File: config.mk
export PLATFORM = ihp-sg13g2
export DESIGN_NAME = mmio_timer
export DESIGN_NICKNAME = d
export VERILOG_FILES = /design/src/rtl/mmio_pkg.sv /design/src/rtl/mmio_prescaler.sv /design/src/rtl/mmio_timer.sv
export SDC_FILE = /design/constraint.sdc
export NUM_CORES = 1
export LEC_CHECK = 0
export ABC_CLOCK_PERIOD_IN_PS = 1700
export BUFFER_PORTS_ARGS = -buffer_cell sg13g2_buf_2
export CAP_MARGIN = 30
export CORE_UTILIZATION = 40
export DETAILED_ROUTE_END_ITERATION = 8
export PLACE_DENSITY = 0.64
export SLEW_MARGIN = 15
export SYNTH_ARGS = -nofsm -noshare
export SYNTH_HDL_FRONTEND = slang
export SYNTH_SLANG_ARGS = --single-unit
File: constraint.sdc
create_clock -name clk -period 1.7 [get_ports clk]
set_clock_uncertainty 0.15 [all_clocks]
set_input_delay 0.085 -clock clk [delete_from_list [all_inputs] [get_ports clk]]
set_output_delay 0.085 -clock clk [all_outputs]
set_load 0.05 [all_outputs]
File: src/rtl/mmio_pkg.sv
// Shared register map, bit positions and window decode for the memory-mapped timer.
// Latency: n/a (constants and a pure decode function). Backpressure: n/a.
// Consumed by mmio_timer and mmio_prescaler.
package mmio_pkg;

    localparam int WIN_ADDR_BITS = 5;
    localparam int PSC_W         = 16;

    // Register index = byte offset >> 2
    localparam logic [2:0] TMR_CTRL  = 3'd0;
    localparam logic [2:0] TMR_COUNT = 3'd1;
    localparam logic [2:0] TMR_CMP   = 3'd2;
    localparam logic [2:0] TMR_STAT  = 3'd3;
    localparam logic [2:0] TMR_PSC   = 3'd4;

    localparam int CTRL_EN       = 0;
    localparam int CTRL_AUTO_RLD = 1;
    localparam int CTRL_IRQ_EN   = 2;
    localparam int STAT_MATCH    = 0;

    function automatic logic window_hit(input logic [31:0] addr, input logic [31:0] base);
        return addr[31:WIN_ADDR_BITS] == base[31:WIN_ADDR_BITS];
    endfunction

endpackage

File: src/rtl/mmio_prescaler.sv
// Tick divider: one tick every (count+1) enabled cycles; instantiated under MMIO_TIMER_PRESCALE_EN.
// Latency: tick is combinational from the divider state. Backpressure: none, free-running.
// Disabled holds the divider at 0; load restarts it at 0.
module mmio_prescaler
    import mmio_pkg::*;
(
    input  logic             clk,
    input  logic             reset,
    input  logic             enable,
    input  logic             load,
    input  logic [PSC_W-1:0] count,
    output logic             tick
);

    logic [PSC_W-1:0] div_q;

    assign tick = enable && (div_q == count);

    always_ff @(posedge clk or posedge reset) begin
        if (reset) begin
            div_q <= '0;
        end else if (!enable || load || tick) begin
            div_q <= '0;
        end else begin
            div_q <= div_q + 1'b1;
        end
    end

endmodule

File: src/rtl/mmio_timer.sv
// MMIO timer/compare peripheral with auto-reload and level irq; prescaler under MMIO_TIMER_PRESCALE_EN.
// Latency: reads combinational (0 cycles); writes visible the cycle after the store edge.
// Backpressure: none, every bus access completes in its own cycle.
module mmio_timer
    import mmio_pkg::*;
#(
    parameter logic [31:0] BASE_ADDR = 32'h0000_FF00,
    parameter logic [31:0] RESET_CMP = 32'hFFFF_FFFF
)(
    input  logic        clk,
    input  logic        reset,
    input  logic [31:0] read_address,
    input  logic [31:0] write_address,
    input  logic [31:0] write_data,
    input  logic        mem_write,
    output logic [31:0] read_data,
    output logic        rd_hit,
    output logic        irq
);

    logic [2:0]  ctrl_q;
    logic [31:0] count_q;
    logic [31:0] cmp_q;
    logic        match_q;
    logic        tick;
    logic        is_match;
    logic        wr_en;
    logic [2:0]  wr_idx;
    logic [2:0]  rd_idx;

    // Byte lanes are not decoded; low address bits are accepted and dropped
    logic unused_addr_bits;
    assign unused_addr_bits = ^{read_address[1:0], write_address[1:0]};

    assign wr_en  = mem_write && window_hit(write_address, BASE_ADDR);
    assign wr_idx = write_address[WIN_ADDR_BITS-1:2];
    assign rd_hit = window_hit(read_address, BASE_ADDR);
    assign rd_idx = read_address[WIN_ADDR_BITS-1:2];

`ifdef MMIO_TIMER_PRESCALE_EN
    logic [PSC_W-1:0] psc_q;
    logic             psc_wr;

    assign psc_wr = wr_en && (wr_idx == TMR_PSC);

    always_ff @(posedge clk or posedge reset) begin
        if (reset) begin
            psc_q <= '0;
        end else if (psc_wr) begin
            psc_q <= write_data[PSC_W-1:0];
        end
    end

    mmio_prescaler u_prescaler (
        .clk    (clk),
        .reset  (reset),
        .enable (ctrl_q[CTRL_EN]),
        .load   (psc_wr),
        .count  (psc_q),
        .tick   (tick)
    );
`else
    assign tick = ctrl_q[CTRL_EN];
`endif

    // Compare uses the pre-edge count, so a match still registers when the CPU overwrites COUNT
    assign is_match = tick && (count_q == cmp_q);

    always_ff @(posedge clk or posedge reset) begin
        if (reset) begin
            ctrl_q  <= '0;
            count_q <= '0;
            cmp_q   <= RESET_CMP;
            match_q <= 1'b0;
        end else begin
            if (wr_en && (wr_idx == TMR_CTRL)) begin
                ctrl_q <= write_data[2:0];
            end
            if (wr_en && (wr_idx == TMR_CMP)) begin
                cmp_q <= write_data;
            end
            if (wr_en && (wr_idx == TMR_COUNT)) begin
                count_q <= write_data;
            end else if (tick) begin
                count_q <= (is_match && ctrl_q[CTRL_AUTO_RLD]) ? 32'd0 : count_q + 32'd1;
            end
            // Set has priority over write-one-to-clear
            if (is_match) begin
                match_q <= 1'b1;
            end else if (wr_en && (wr_idx == TMR_STAT) && write_data[STAT_MATCH]) begin
                match_q <= 1'b0;
            end
        end
    end

    assign irq = match_q && ctrl_q[CTRL_IRQ_EN];

    always_comb begin
        read_data = 32'd0;
        if (rd_hit) begin
            case (rd_idx)
                TMR_CTRL:  read_data = {29'd0, ctrl_q};
                TMR_COUNT: read_data = count_q;
                TMR_CMP:   read_data = cmp_q;
                TMR_STAT:  read_data = {31'd0, match_q};
`ifdef MMIO_TIMER_PRESCALE_EN
                TMR_PSC:   read_data = {{(32-PSC_W){1'b0}}, psc_q};
`endif
                default:   read_data = 32'd0;
            endcase
        end
    end

endmodule
==> results.py, run 1 <==
metrics = {
    "outcome": {
        "status": "complete, but fails checks",
        "violations": "max-fanout violations",
    },
    "grt": {
        "grt-ovfl-total": 0,
        "grt.total_usage_pct": 9.111,
        "grt_pass1_wl_microns": 35550,
        "grt_start_max_net_pins": 17,
        "grt_antenna_before_repair": 0,
        "grt_pass1_vias": 5493,
    },
    "floorplanning": {
        "die-area_sq_mm": 0.03414,
        "die_y_microns": 184.8,
        "n_tap_cell": 0,
        "start_util_pct": 40.77,
        "coreArea_sq_mm": 0.02201,
        "die_w_microns": 184.8,
        "num_rows": 39,
        "pin_count": 133,
    },
    "route": {
        "drtIter0Drc": 312,
        "first_pass_iters": 4,
        "drt-wirelength-per-cell_microns": 25.79,
        "metal4_length_microns": 967,
        "dr_total_vias": 5317,
        "ant_nets": 0,
        "metal3WireLength_microns": 10570,
        "drc": 0,
        "vias_per_cell": 6.008,
        "wl_metal2_microns": 11290,
        "drt_wl_total_microns": 22820,
    },
    "placed_design": {
        "dp.final_hpwl_microns": 18190,
        "numPortBuffers": 128,
        "place.gp.congestion": 0.6212,
    },
    "critical_path": {
        "cp-end-kind": "register",
        "timing_worst_setup_path_type": "register to register",
        "arrival_ps": 1670,
        "reg2reg_to": "count_q[23]",
        "crit_required_ps": 1730,
        "reg2regPathDepth": 10,
        "crit_start": "cmp_q[22]",
        "regToRegSetupSlack_ps": 60,
        "r2r_start": "cmp_q[22]",
        "cp_max_fo": 6,
        "crit_path_start_kind": "register",
    },
    "pwr": {
        "finalPower_mw": 4.345,
        "seq_power_share_pct": 48.6,
        "vdd_ir_drop_max_mv": 6.465,
        "p_leak_nw": 707.0,
        "switching_share_pct": 15.59,
        "p_switching_mw": 0.6771,
        "pwr-share-clk_pct": 46.3,
        "pwr-share-comb_pct": 5.1,
        "p_int_mw": 3.667,
        "p_per_area_mw_per_mm2": 367.9,
    },
    "yosys": {
        "synth_area_sq_mm": 0.008972,
        "yosys-top-cells-area": "dfrbpq_1 37%, nand2_1 5.5%, nand4_1 5.5%, xnor2_1 5.3%, o21ai_1 4.4%",
        "yosysUniqueCellTypes": 34,
        "netlist.area_leader.share_pct": 37.13,
        "synthFlopType": "dfrbpq_1",
        "seq_area_frac_synth_pct": 37.13,
        "mappedNetlistNets": 722,
        "yosys.area.top_type": "dfrbpq_1",
        "synth_warnings": 1,
        "synth_cells": 623,
        "syn_area_per_cell_sq_um": 14.40,
        "ys_seq_elements": 68,
    },
    "finish": {
        "diodes": 0,
        "fill_cells": 1293,
        "areaGrowthSynthToFinish_pct": 31.61,
        "final_nets": 974,
        "final_common_cell": "buf_2",
        "final_cell_mix": "144 x buf_2, 106 x buf_1, 71 x inv_1, 68 x nand2_1, 66 x dfrbpq_1",
        "drive_above_1_share_pct": 21.36,
        "final_util_pct": 53.66,
    },
    "clocking": {
        "cts_tree": "built",
        "clk_path_buf_depth": 2,
        "cts-buffers-inserted": 17,
        "h-tree-depth": 4,
        "clkTransAtPathRegs_ps": 30,
        "clock-sinks": 68,
        "clk_latency_ps": 310,
        "cts_root_buf": "buf_8",
    },
    "sta": {
        "drv_fanout": 1,
        "rsz0062_at_grt": "yes",
        "maxSlewHeadroom_pct": 89.49,
        "finalCriticalPeriod_ps": 1639,
        "hold_viol_final": 0,
        "slew_violations": 0,
        "clock.fmax_mhz": 609.9,
        "worst_pin_slew_ps": 263.6,
        "fin_crit_sh_pct": 96.44,
        "setup_viol_count_final": 0,
    },
    "worst_hold_path": {
        "hp-class": "primary input to async pin",
    },
    "run": {
        "drv_cap": 0,
    },
}
## synthesized netlist by cell type, types with 6 or more instances
cell / n
o21ai_1: 44
a221oi_1: 12
and3_1: 7
nand4_1: 45
nor4_1: 14
dfrbpq_1: 68
xnor2_1: 33
nor3_1: 11
and2_1: 7
nor2b_1: 6
nor2_1: 44
buf_2: 15
inv_1: 59
buf_1: 16
a21oi_1: 20
and4_1: 7
buf_8: 15
buf_4: 19
nand3_1: 28
nand2b_1: 14
a22oi_1: 36
or4_1: 10
nand2_1: 68
## cell families (layout without fill, tap and decap cells)
family / after synthesis / after routing / share of synthesized area (%)
flip-flops: 68 / 68 / 37.13
XOR/XNOR: 34 / 34 / 5.501
AND/OR/NAND/NOR: 274 / 274 / 28.72
multiplexers: 8 / 8 / 1.679
AO/OA/AOI/OAI: 114 / 114 / 13.05
buffers and inverters: 125 / 387 / 13.92
## power by group through the flow
stage	clock, mW	sequential (mW)	combinational (mW)
6_report	2.01	2.11	0.220
5_1_grt	2.13	2.11	0.238
4_1_cts	2.05	2.11	0.220
3_5_place_dp	0	2.13	0.171
3_3_place_gp	0	2.13	0.168
2_1_floorplan	0	2.13	0.0547
## sequential cells by signal, indices dropped and copies added, names as in the netlist
register and count:
ctrl_q 3, count_q 32, match_q 1, cmp_q 32
## how the worst max path moves through the flow
| stage | endpoint | slack [ps] | depth (start not counted) |
|---|---|---|---|
| 2_1_floorplan | cmp_q[0] | 70 | 1 |
| 3_3_place_gp | count_q[16] | 50 | 9 |
| 3_5_place_dp | count_q[15] | 10 | 9 |
| 4_1_cts | count_q[30] | 0.7 | 8 |
| 5_1_grt | count_q[23] | -70 | 10 |
| 6_report | count_q[23] | 60 | 10 |
## final cells by class
cell class / count / area, sq um / area share (%)
inverter: 59 / 321.1 / 2.720
timing repair buffer: 299 / 2899 / 24.55
multi-input combinational: 430 / 4438 / 37.58
clock inverter: 12 / 65.32 / 0.5532
clock buffer: 17 / 749.3 / 6.346
sequential: 68 / 3335 / 28.24
## repair_timing
action | CTS | global route
endpoints found under the hold margin | 68 | 0
endpoints found under the setup margin | 0 | 33
hold buffers | 37 | 0
setup buffers | 0 | 13
resized for setup | 0 | 11
## metrics by stage
stage / cell area, sq um / setup TNS (ps) / setup slack, ps / hold WS, ps / std cells
floorplan: 8972 / 0 / 69.47 / 16.45 / 623
global placement: 10220 / 0 / 47.56 / 84.79 / 806
detailed placement: 10220 / 0 / 14.75 / 90.94 / 806
CTS: 11640 / 0 / 0.6589 / 28.55 / 872
global route: 11810 / -483.9 / -65.84 / 87.32 / 885
finish: 11810 / 0 / 60.52 / 76.51 / 885
## critical path, cell delays in order (launching register included)
cell and delay [ps]:
dfrbpq_1 180, xnor2_1 140, nor4_2 160, buf_2 120
nand4_1 130, buf_1 120, nor3_2 110, buf_8 110
buf_1 100, or4_1 110, nand4_1 80
## layer usage
metal,track usage (%),part of all wire (%)
Metal2,21.97,49
Metal3,15.14,46
Metal4,0,4.2
Metal5,0,0.0044
(Power assumes the default switching activity.)
==> inputs of run 2 (changes only) <==
--- a/config.mk
+++ b/config.mk
@@ -11,4 +11,5 @@
 export CORE_UTILIZATION = 40
 export DETAILED_ROUTE_END_ITERATION = 8
+export GPL_TIMING_DRIVEN = 1
 export PLACE_DENSITY = 0.64
 export SLEW_MARGIN = 15
==> constraint.sdc (replaced) <==
create_clock -name clk -period 1.7 [get_ports clk]
set_clock_uncertainty 0.15 [all_clocks]
set_input_delay 0.255 -clock clk [delete_from_list [all_inputs] [get_ports clk]]
set_output_delay 0.255 -clock clk [all_outputs]
set_load 0.05 [all_outputs]
==> run 2 against run 1 <==
Effect of this change:
- combinational power is 7% higher
- power is 0.87% higher
- the run still ends with max-fanout violations unresolved
- via count is 3.6% higher
- design area is 7.5% higher
- clock power hardly changed
- fmax is 1.6% lower
- die area stayed put
- critical path depth stayed put
- count of clock-buffer cells in the layout stayed put
- largest power group unchanged
- highest routed layer unchanged
- first-iteration DRC count is 3.8% higher
==> results.py, run 2 (synthesis gave the netlist of run 1 again) <==
metrics = {
    "critical_path": {
        "timing_worst_setup_path_type": "primary input to primary output",
        "path_delay_family": "simple AND/OR/NAND/NOR gates",
        "cp.buffers_inverters": 5,
        "r2r_start": "cmp_q[31]",
        "reg2regPathDepth": 9,
        "cp-end-kind": "primary output",
        "reg2reg_to": "count_q[1]",
        "path_cells": "buf_16 > nor4_2 > nand2_2 > nor4_2 > nand4_1 > buf_2 > buf_8 > buf_2 > nor2_2 > buf_8",
        "slowest_delay_ps": 150,
        "cp_max_fo": 6,
        "crit_path_start_kind": "primary input",
        "arrival_ps": 1260,
        "crit_required_ps": 1290,
        "slowest_stage": "nor4_2",
        "regToRegSetupSlack_ps": 80,
    },
    "floorplanning": {
        "num_rows": 39,
        "n_tap_cell": 0,
        "die_w_microns": 184.8,
        "coreArea_sq_mm": 0.02201,
        "pin_count": 133,
        "start_util_pct": 40.77,
        "die-area_sq_mm": 0.03414,
        "die_y_microns": 184.8,
    },
    "pwr": {
        "p_leak_nw": 694.5,
        "p_per_area_mw_per_mm2": 345.2,
        "vdd_ir_drop_max_mv": 5.946,
    },
    "grt": {
        "grt-ovfl-total": 0,
        "grt_start_max_net_pins": 17,
        "grt.total_usage_pct": 9.516,
        "grt_pass1_wl_microns": 37410,
        "grt_pass1_vias": 5583,
        "grt_antenna_before_repair": 0,
    },
    "sta": {
        "worst_pin_slew_ps": 288.4,
        "rsz0062_at_grt": "yes",
        "hold_viol_final": 0,
        "clock.fmax_mhz": 600.3,
        "timing.hold.ws_ps": 88.38,
        "slew_violations": 0,
        "setup_viol_count_final": 0,
        "finalWorstSetupSlack_ps": 34.26,
        "finalCriticalPeriod_ps": 1666,
        "maxSlewHeadroom_pct": 88.50,
        "drv_fanout": 1,
        "fin_crit_sh_pct": 97.99,
    },
    "outcome": {
        "violations": "max-fanout violations",
        "status": "complete, but fails checks",
    },
    "placed_design": {
        "dp.final_hpwl_microns": 18720,
        "place.gp.congestion": 0.6387,
        "place_area_sq_mm": 0.01047,
        "place_ws_ps": -135.7,
        "numPortBuffers": 128,
    },
    "route": {
        "drc": 0,
        "ant_nets": 0,
        "drt-wirelength-per-cell_microns": 27.35,
        "dr_total_vias": 5506,
        "first_pass_iters": 4,
        "drtIter0Drc": 324,
        "drt_wl_total_microns": 23900,
        "vias_per_cell": 6.300,
    },
    "finish": {
        "fin_area_sq_mm": 0.01269,
        "drive_above_1_share_pct": 28.72,
        "final_common_cell": "buf_2",
        "areaGrowthSynthToFinish_pct": 41.48,
        "diodes": 0,
        "final_nets": 963,
        "final_cell_mix": "114 x buf_2, 76 x buf_1, 70 x inv_1, 67 x nand2_1, 64 x dfrbpq_1",
        "reg.largest.list": "cmp_q: 32 flops, count_q: 32 flops, ctrl_q: 3 flops",
    },
    "clocking": {
        "clock-sinks": 68,
        "cts-buffers-inserted": 17,
        "h-tree-depth": 4,
        "clkTransAtPathRegs_ps": 30,
        "clk_latency_ps": 300,
        "clk_path_buf_depth": 2,
        "cts_root_buf": "buf_8",
        "cts_tree": "built",
    },
    "run": {
        "drv_cap": 0,
    },
    "worst_hold_path": {
        "hp-class": "primary input to async pin",
    },
}
[run 2: cell count changes in the layout (fill, tap and decap cells not counted), sizes merged]
cell | before | now
dlygate4sd3 | 37 | 32
buf | 279 | 273
[run 2: how the worst max path moves through the flow]
stage | from | endpoint | slack (ps) | depth (start not counted)
after floorplan | read_address[26] | read_data[1] | -30 | 6
after global routing | read_address[26] | read_data[3] | -60 | 10
final | read_address[26] | read_data[6] | 30 | 10
after detailed placement | read_address[26] | read_data[17] | -140 | 9
after global placement | write_address[17] | cmp_q[18] | -70 | 9
after CTS | read_address[18] | read_data[24] | -20 | 10
[run 2: power by group]
| group | switching, mW | total (mW) | internal [mW] |
|---|---|---|---|
| Clock | 0.607 | 2.04 | 1.43 |
| Combinational | 0.0995 | 0.235 | 0.136 |
| Sequential | 0.000390 | 2.11 | 2.11 |
| Total | 0.707 | 4.38 | 3.67 |
[run 2: routing by layer]
layer / track usage [%] / share of wire (%) / routed length (microns)
Metal4: 0.2239 / 4.8 / 1139
Metal5: 0 / 0.084 / 20
Metal3: 15.51 / 46 / 10890
Metal2: 23.12 / 50 / 11850
[run 2: metrics by stage]
| step | util [%] | power (mW) | TNS [ps] | cells |
|---|---|---|---|---|
| 6_report | 57.68 | 4.382 | 0 | 874 |
| 5_1_grt | 57.68 | 4.507 | -1208 | 874 |
| 4_1_cts | 55.34 | 4.396 | -141.5 | 870 |
| 3_5_place_dp | 47.59 | 2.304 | -5047 | 807 |
| 3_3_place_gp | 47.59 | 2.299 | -1543 | 807 |
| 2_1_floorplan | - | 2.185 | -587.4 | 623 |
[run 2: what timing repair did]
item / 4_1_cts / 5_1_grt
endpoints found under the setup margin: 48 / 56
setup buffers: 2 / 4
gates resized for setup: 55 / 68
hold buffers: 32 / 0
hold endpoints to repair: 44 / 0
pin swaps: 3 / 33
[run 2: area by class of cell]
class | count | area [sq um]
Clock buffer | 17 | 749.3
Clock inverter | 12 | 65.32
Sequential cell | 68 | 3339
Inverter | 59 | 323.0
Fill cell | 1183 | 9313
Timing Repair Buffer | 288 | 3609
Multi-Input combinational cell | 430 | 4609
==> inputs of run 3 (changes only) <==
CTS_CLUSTER_DIAMETER = 200   (was unset)
MAX_ROUTING_LAYER = Metal4   (was unset)
==> run 3 against run 2 <==
Effect of this change:
- the flow still finishes with violations (max-fanout violations)
- sequential share of layout area barely moved
- non-clock buffer count did not move
- flip-flop and latch count unchanged
- design area increased by 0.10%
- count of clock-buffer cells in the layout unchanged
- first-iteration DRC count increased by 21%
==> results.py, run 3 (synthesis gave the netlist of run 1 again) <==
metrics = {
    "floorplanning": {
        "num_rows": 39,
        "die-area_sq_mm": 0.03414,
        "die_w_microns": 184.8,
        "die_y_microns": 184.8,
        "pin_count": 133,
        "start_util_pct": 40.77,
        "coreArea_sq_mm": 0.02201,
        "n_tap_cell": 0,
    },
    "placed_design": {
        "place_ws_ps": -135.7,
        "place.gp.congestion": 0.8076,
        "dp.final_hpwl_microns": 18720,
        "numPortBuffers": 128,
    },
    "route": {
        "ant_nets": 0,
        "metal3WireLength_microns": 10970,
        "drt-wirelength-per-cell_microns": 27.36,
        "drt_wl_total_microns": 23920,
        "first_pass_iters": 5,
        "metal4_length_microns": 1197,
        "drc": 0,
        "vias_per_cell": 6.308,
        "drtIter0Drc": 391,
        "wl_metal2_microns": 11750,
        "dr_total_vias": 5513,
    },
    "sta": {
        "drv_fanout": 1,
        "timing.hold.ws_ps": 89.08,
        "clock.fmax_mhz": 595.7,
        "rsz0062_at_grt": "yes",
        "maxSlewHeadroom_pct": 88.26,
        "hold_viol_final": 0,
        "slew_violations": 0,
        "worst_pin_slew_ps": 294.4,
        "fin_tns_setup_ps": 0,
        "finalCriticalPeriod_ps": 1679,
        "fin_crit_sh_pct": 98.74,
        "finalWorstSetupSlack_ps": 21.40,
        "setup_viol_count_final": 0,
    },
    "clocking": {
        "cts_tree": "built",
        "cts_root_buf": "buf_8",
        "cts-buffers-inserted": 17,
        "clkTransAtPathRegs_ps": 30,
        "h-tree-depth": 4,
        "clk_path_buf_depth": 2,
        "clk_latency_ps": 300,
        "clock-sinks": 68,
    },
    "finish": {
        "reg.largest.list": "cmp_q: 32 flops, count_q: 32 flops, ctrl_q: 3 flops",
        "areaGrowthSynthToFinish_pct": 41.62,
        "diodes": 0,
        "final_nets": 963,
        "final_common_cell": "buf_2",
        "final_cell_mix": "113 x buf_2, 76 x buf_1, 70 x inv_1, 67 x nand2_1, 65 x dfrbpq_1",
        "drive_above_1_share_pct": 28.60,
    },
    "critical_path": {
        "crit_required_ps": 1290,
        "path_delay_family": "simple AND/OR/NAND/NOR gates",
        "cp-end-kind": "primary output",
        "cp.buffers_inverters": 4,
        "arrival_ps": 1270,
        "path_cells": "buf_16 > nor4_2 > nand2_2 > nor4_2 > nand4_1 > buf_2 > buf_8 > nor3_2 > buf_8",
        "crit_path_start_kind": "primary input",
        "slowest_stage": "nor4_2",
        "cp_max_fo": 6,
        "timing_worst_setup_path_type": "primary input to primary output",
        "slowest_delay_ps": 150,
    },
    "worst_hold_path": {
        "hp-class": "primary input to async pin",
    },
    "grt": {
        "grt-ovfl-total": 0,
        "grt_pass1_vias": 5618,
        "grt.total_usage_pct": 13.15,
        "grt_antenna_before_repair": 0,
        "grt_start_max_net_pins": 17,
        "grt_pass1_wl_microns": 37480,
    },
    "pwr": {
        "vdd_ir_drop_max_mv": 5.979,
        "p_leak_nw": 694.1,
        "p_per_area_mw_per_mm2": 344.9,
    },
    "run": {
        "drv_cap": 0,
    },
    "outcome": {
        "status": "complete, but fails checks",
        "violations": "max-fanout violations",
    },
}
## run 3: cell types whose count changed in the layout (fill, tap and decap cells not counted)
cell      change
dfrbpq_1      +1
buf_8         +1
dfrbpq_2      -1
buf_2         -1
## run 3: timing repair
item / 4_1_cts / 5_1_grt
pin swaps: 3 / 34
hold buffers: 32 / 0
resized for setup: 55 / 68
endpoints found under the hold margin: 44 / 0
setup endpoints to repair: 48 / 57
setup buffers: 2 / 4
## run 3: stage by stage
stage	area (sq um)	std cells	utilization, %	power, mW
after detailed placement	10470	807	47.59	2.304
after floorplan	8985	623	-	2.185
after global routing	12710	874	57.74	4.508
after CTS	12180	870	55.34	4.396
final	12710	874	57.74	4.382
after global placement	10470	807	47.59	2.299
## run 3: routing by layer
metal	up-vias	share of wire, %	GRT usage (%)
Metal1	2724	-	-
Metal2	2578	49	22.91
Metal3	211	46	15.51
Metal4	0	5.0	0.3556
Metal5	-	0	-
## run 3: cell type report
cell class	count	area, sq um
Clock buffer	17	749.3
Sequential cell	68	3337
Fill cell	1183	9301
Clock inverter	12	65.32
Timing Repair Buffer	288	3623
Inverter	59	323.0
Multi-Input combinational cell	430	4609
## run 3: power breakdown
group,internal [mW],switching (mW)
logic,0.136,0.0998
registers,2.11,0.000397
clock network,1.43,0.606
## run 3: final timing paths
path / start / to / slack [ps] / depth (start not counted)
min in group clk: write_address[3] / match_q / 100 / 3
setup reg to reg: cmp_q[12] / count_q[1] / 70 / 8
max in group asynchronous: reset / count_q[7] / 840 / 4
hold / removal: reset / count_q[28] / 90 / 2
hold reg to reg: cmp_q[20] / cmp_q[20] / 150 / 2
setup / recovery: read_address[26] / read_data[2] / 20 / 9
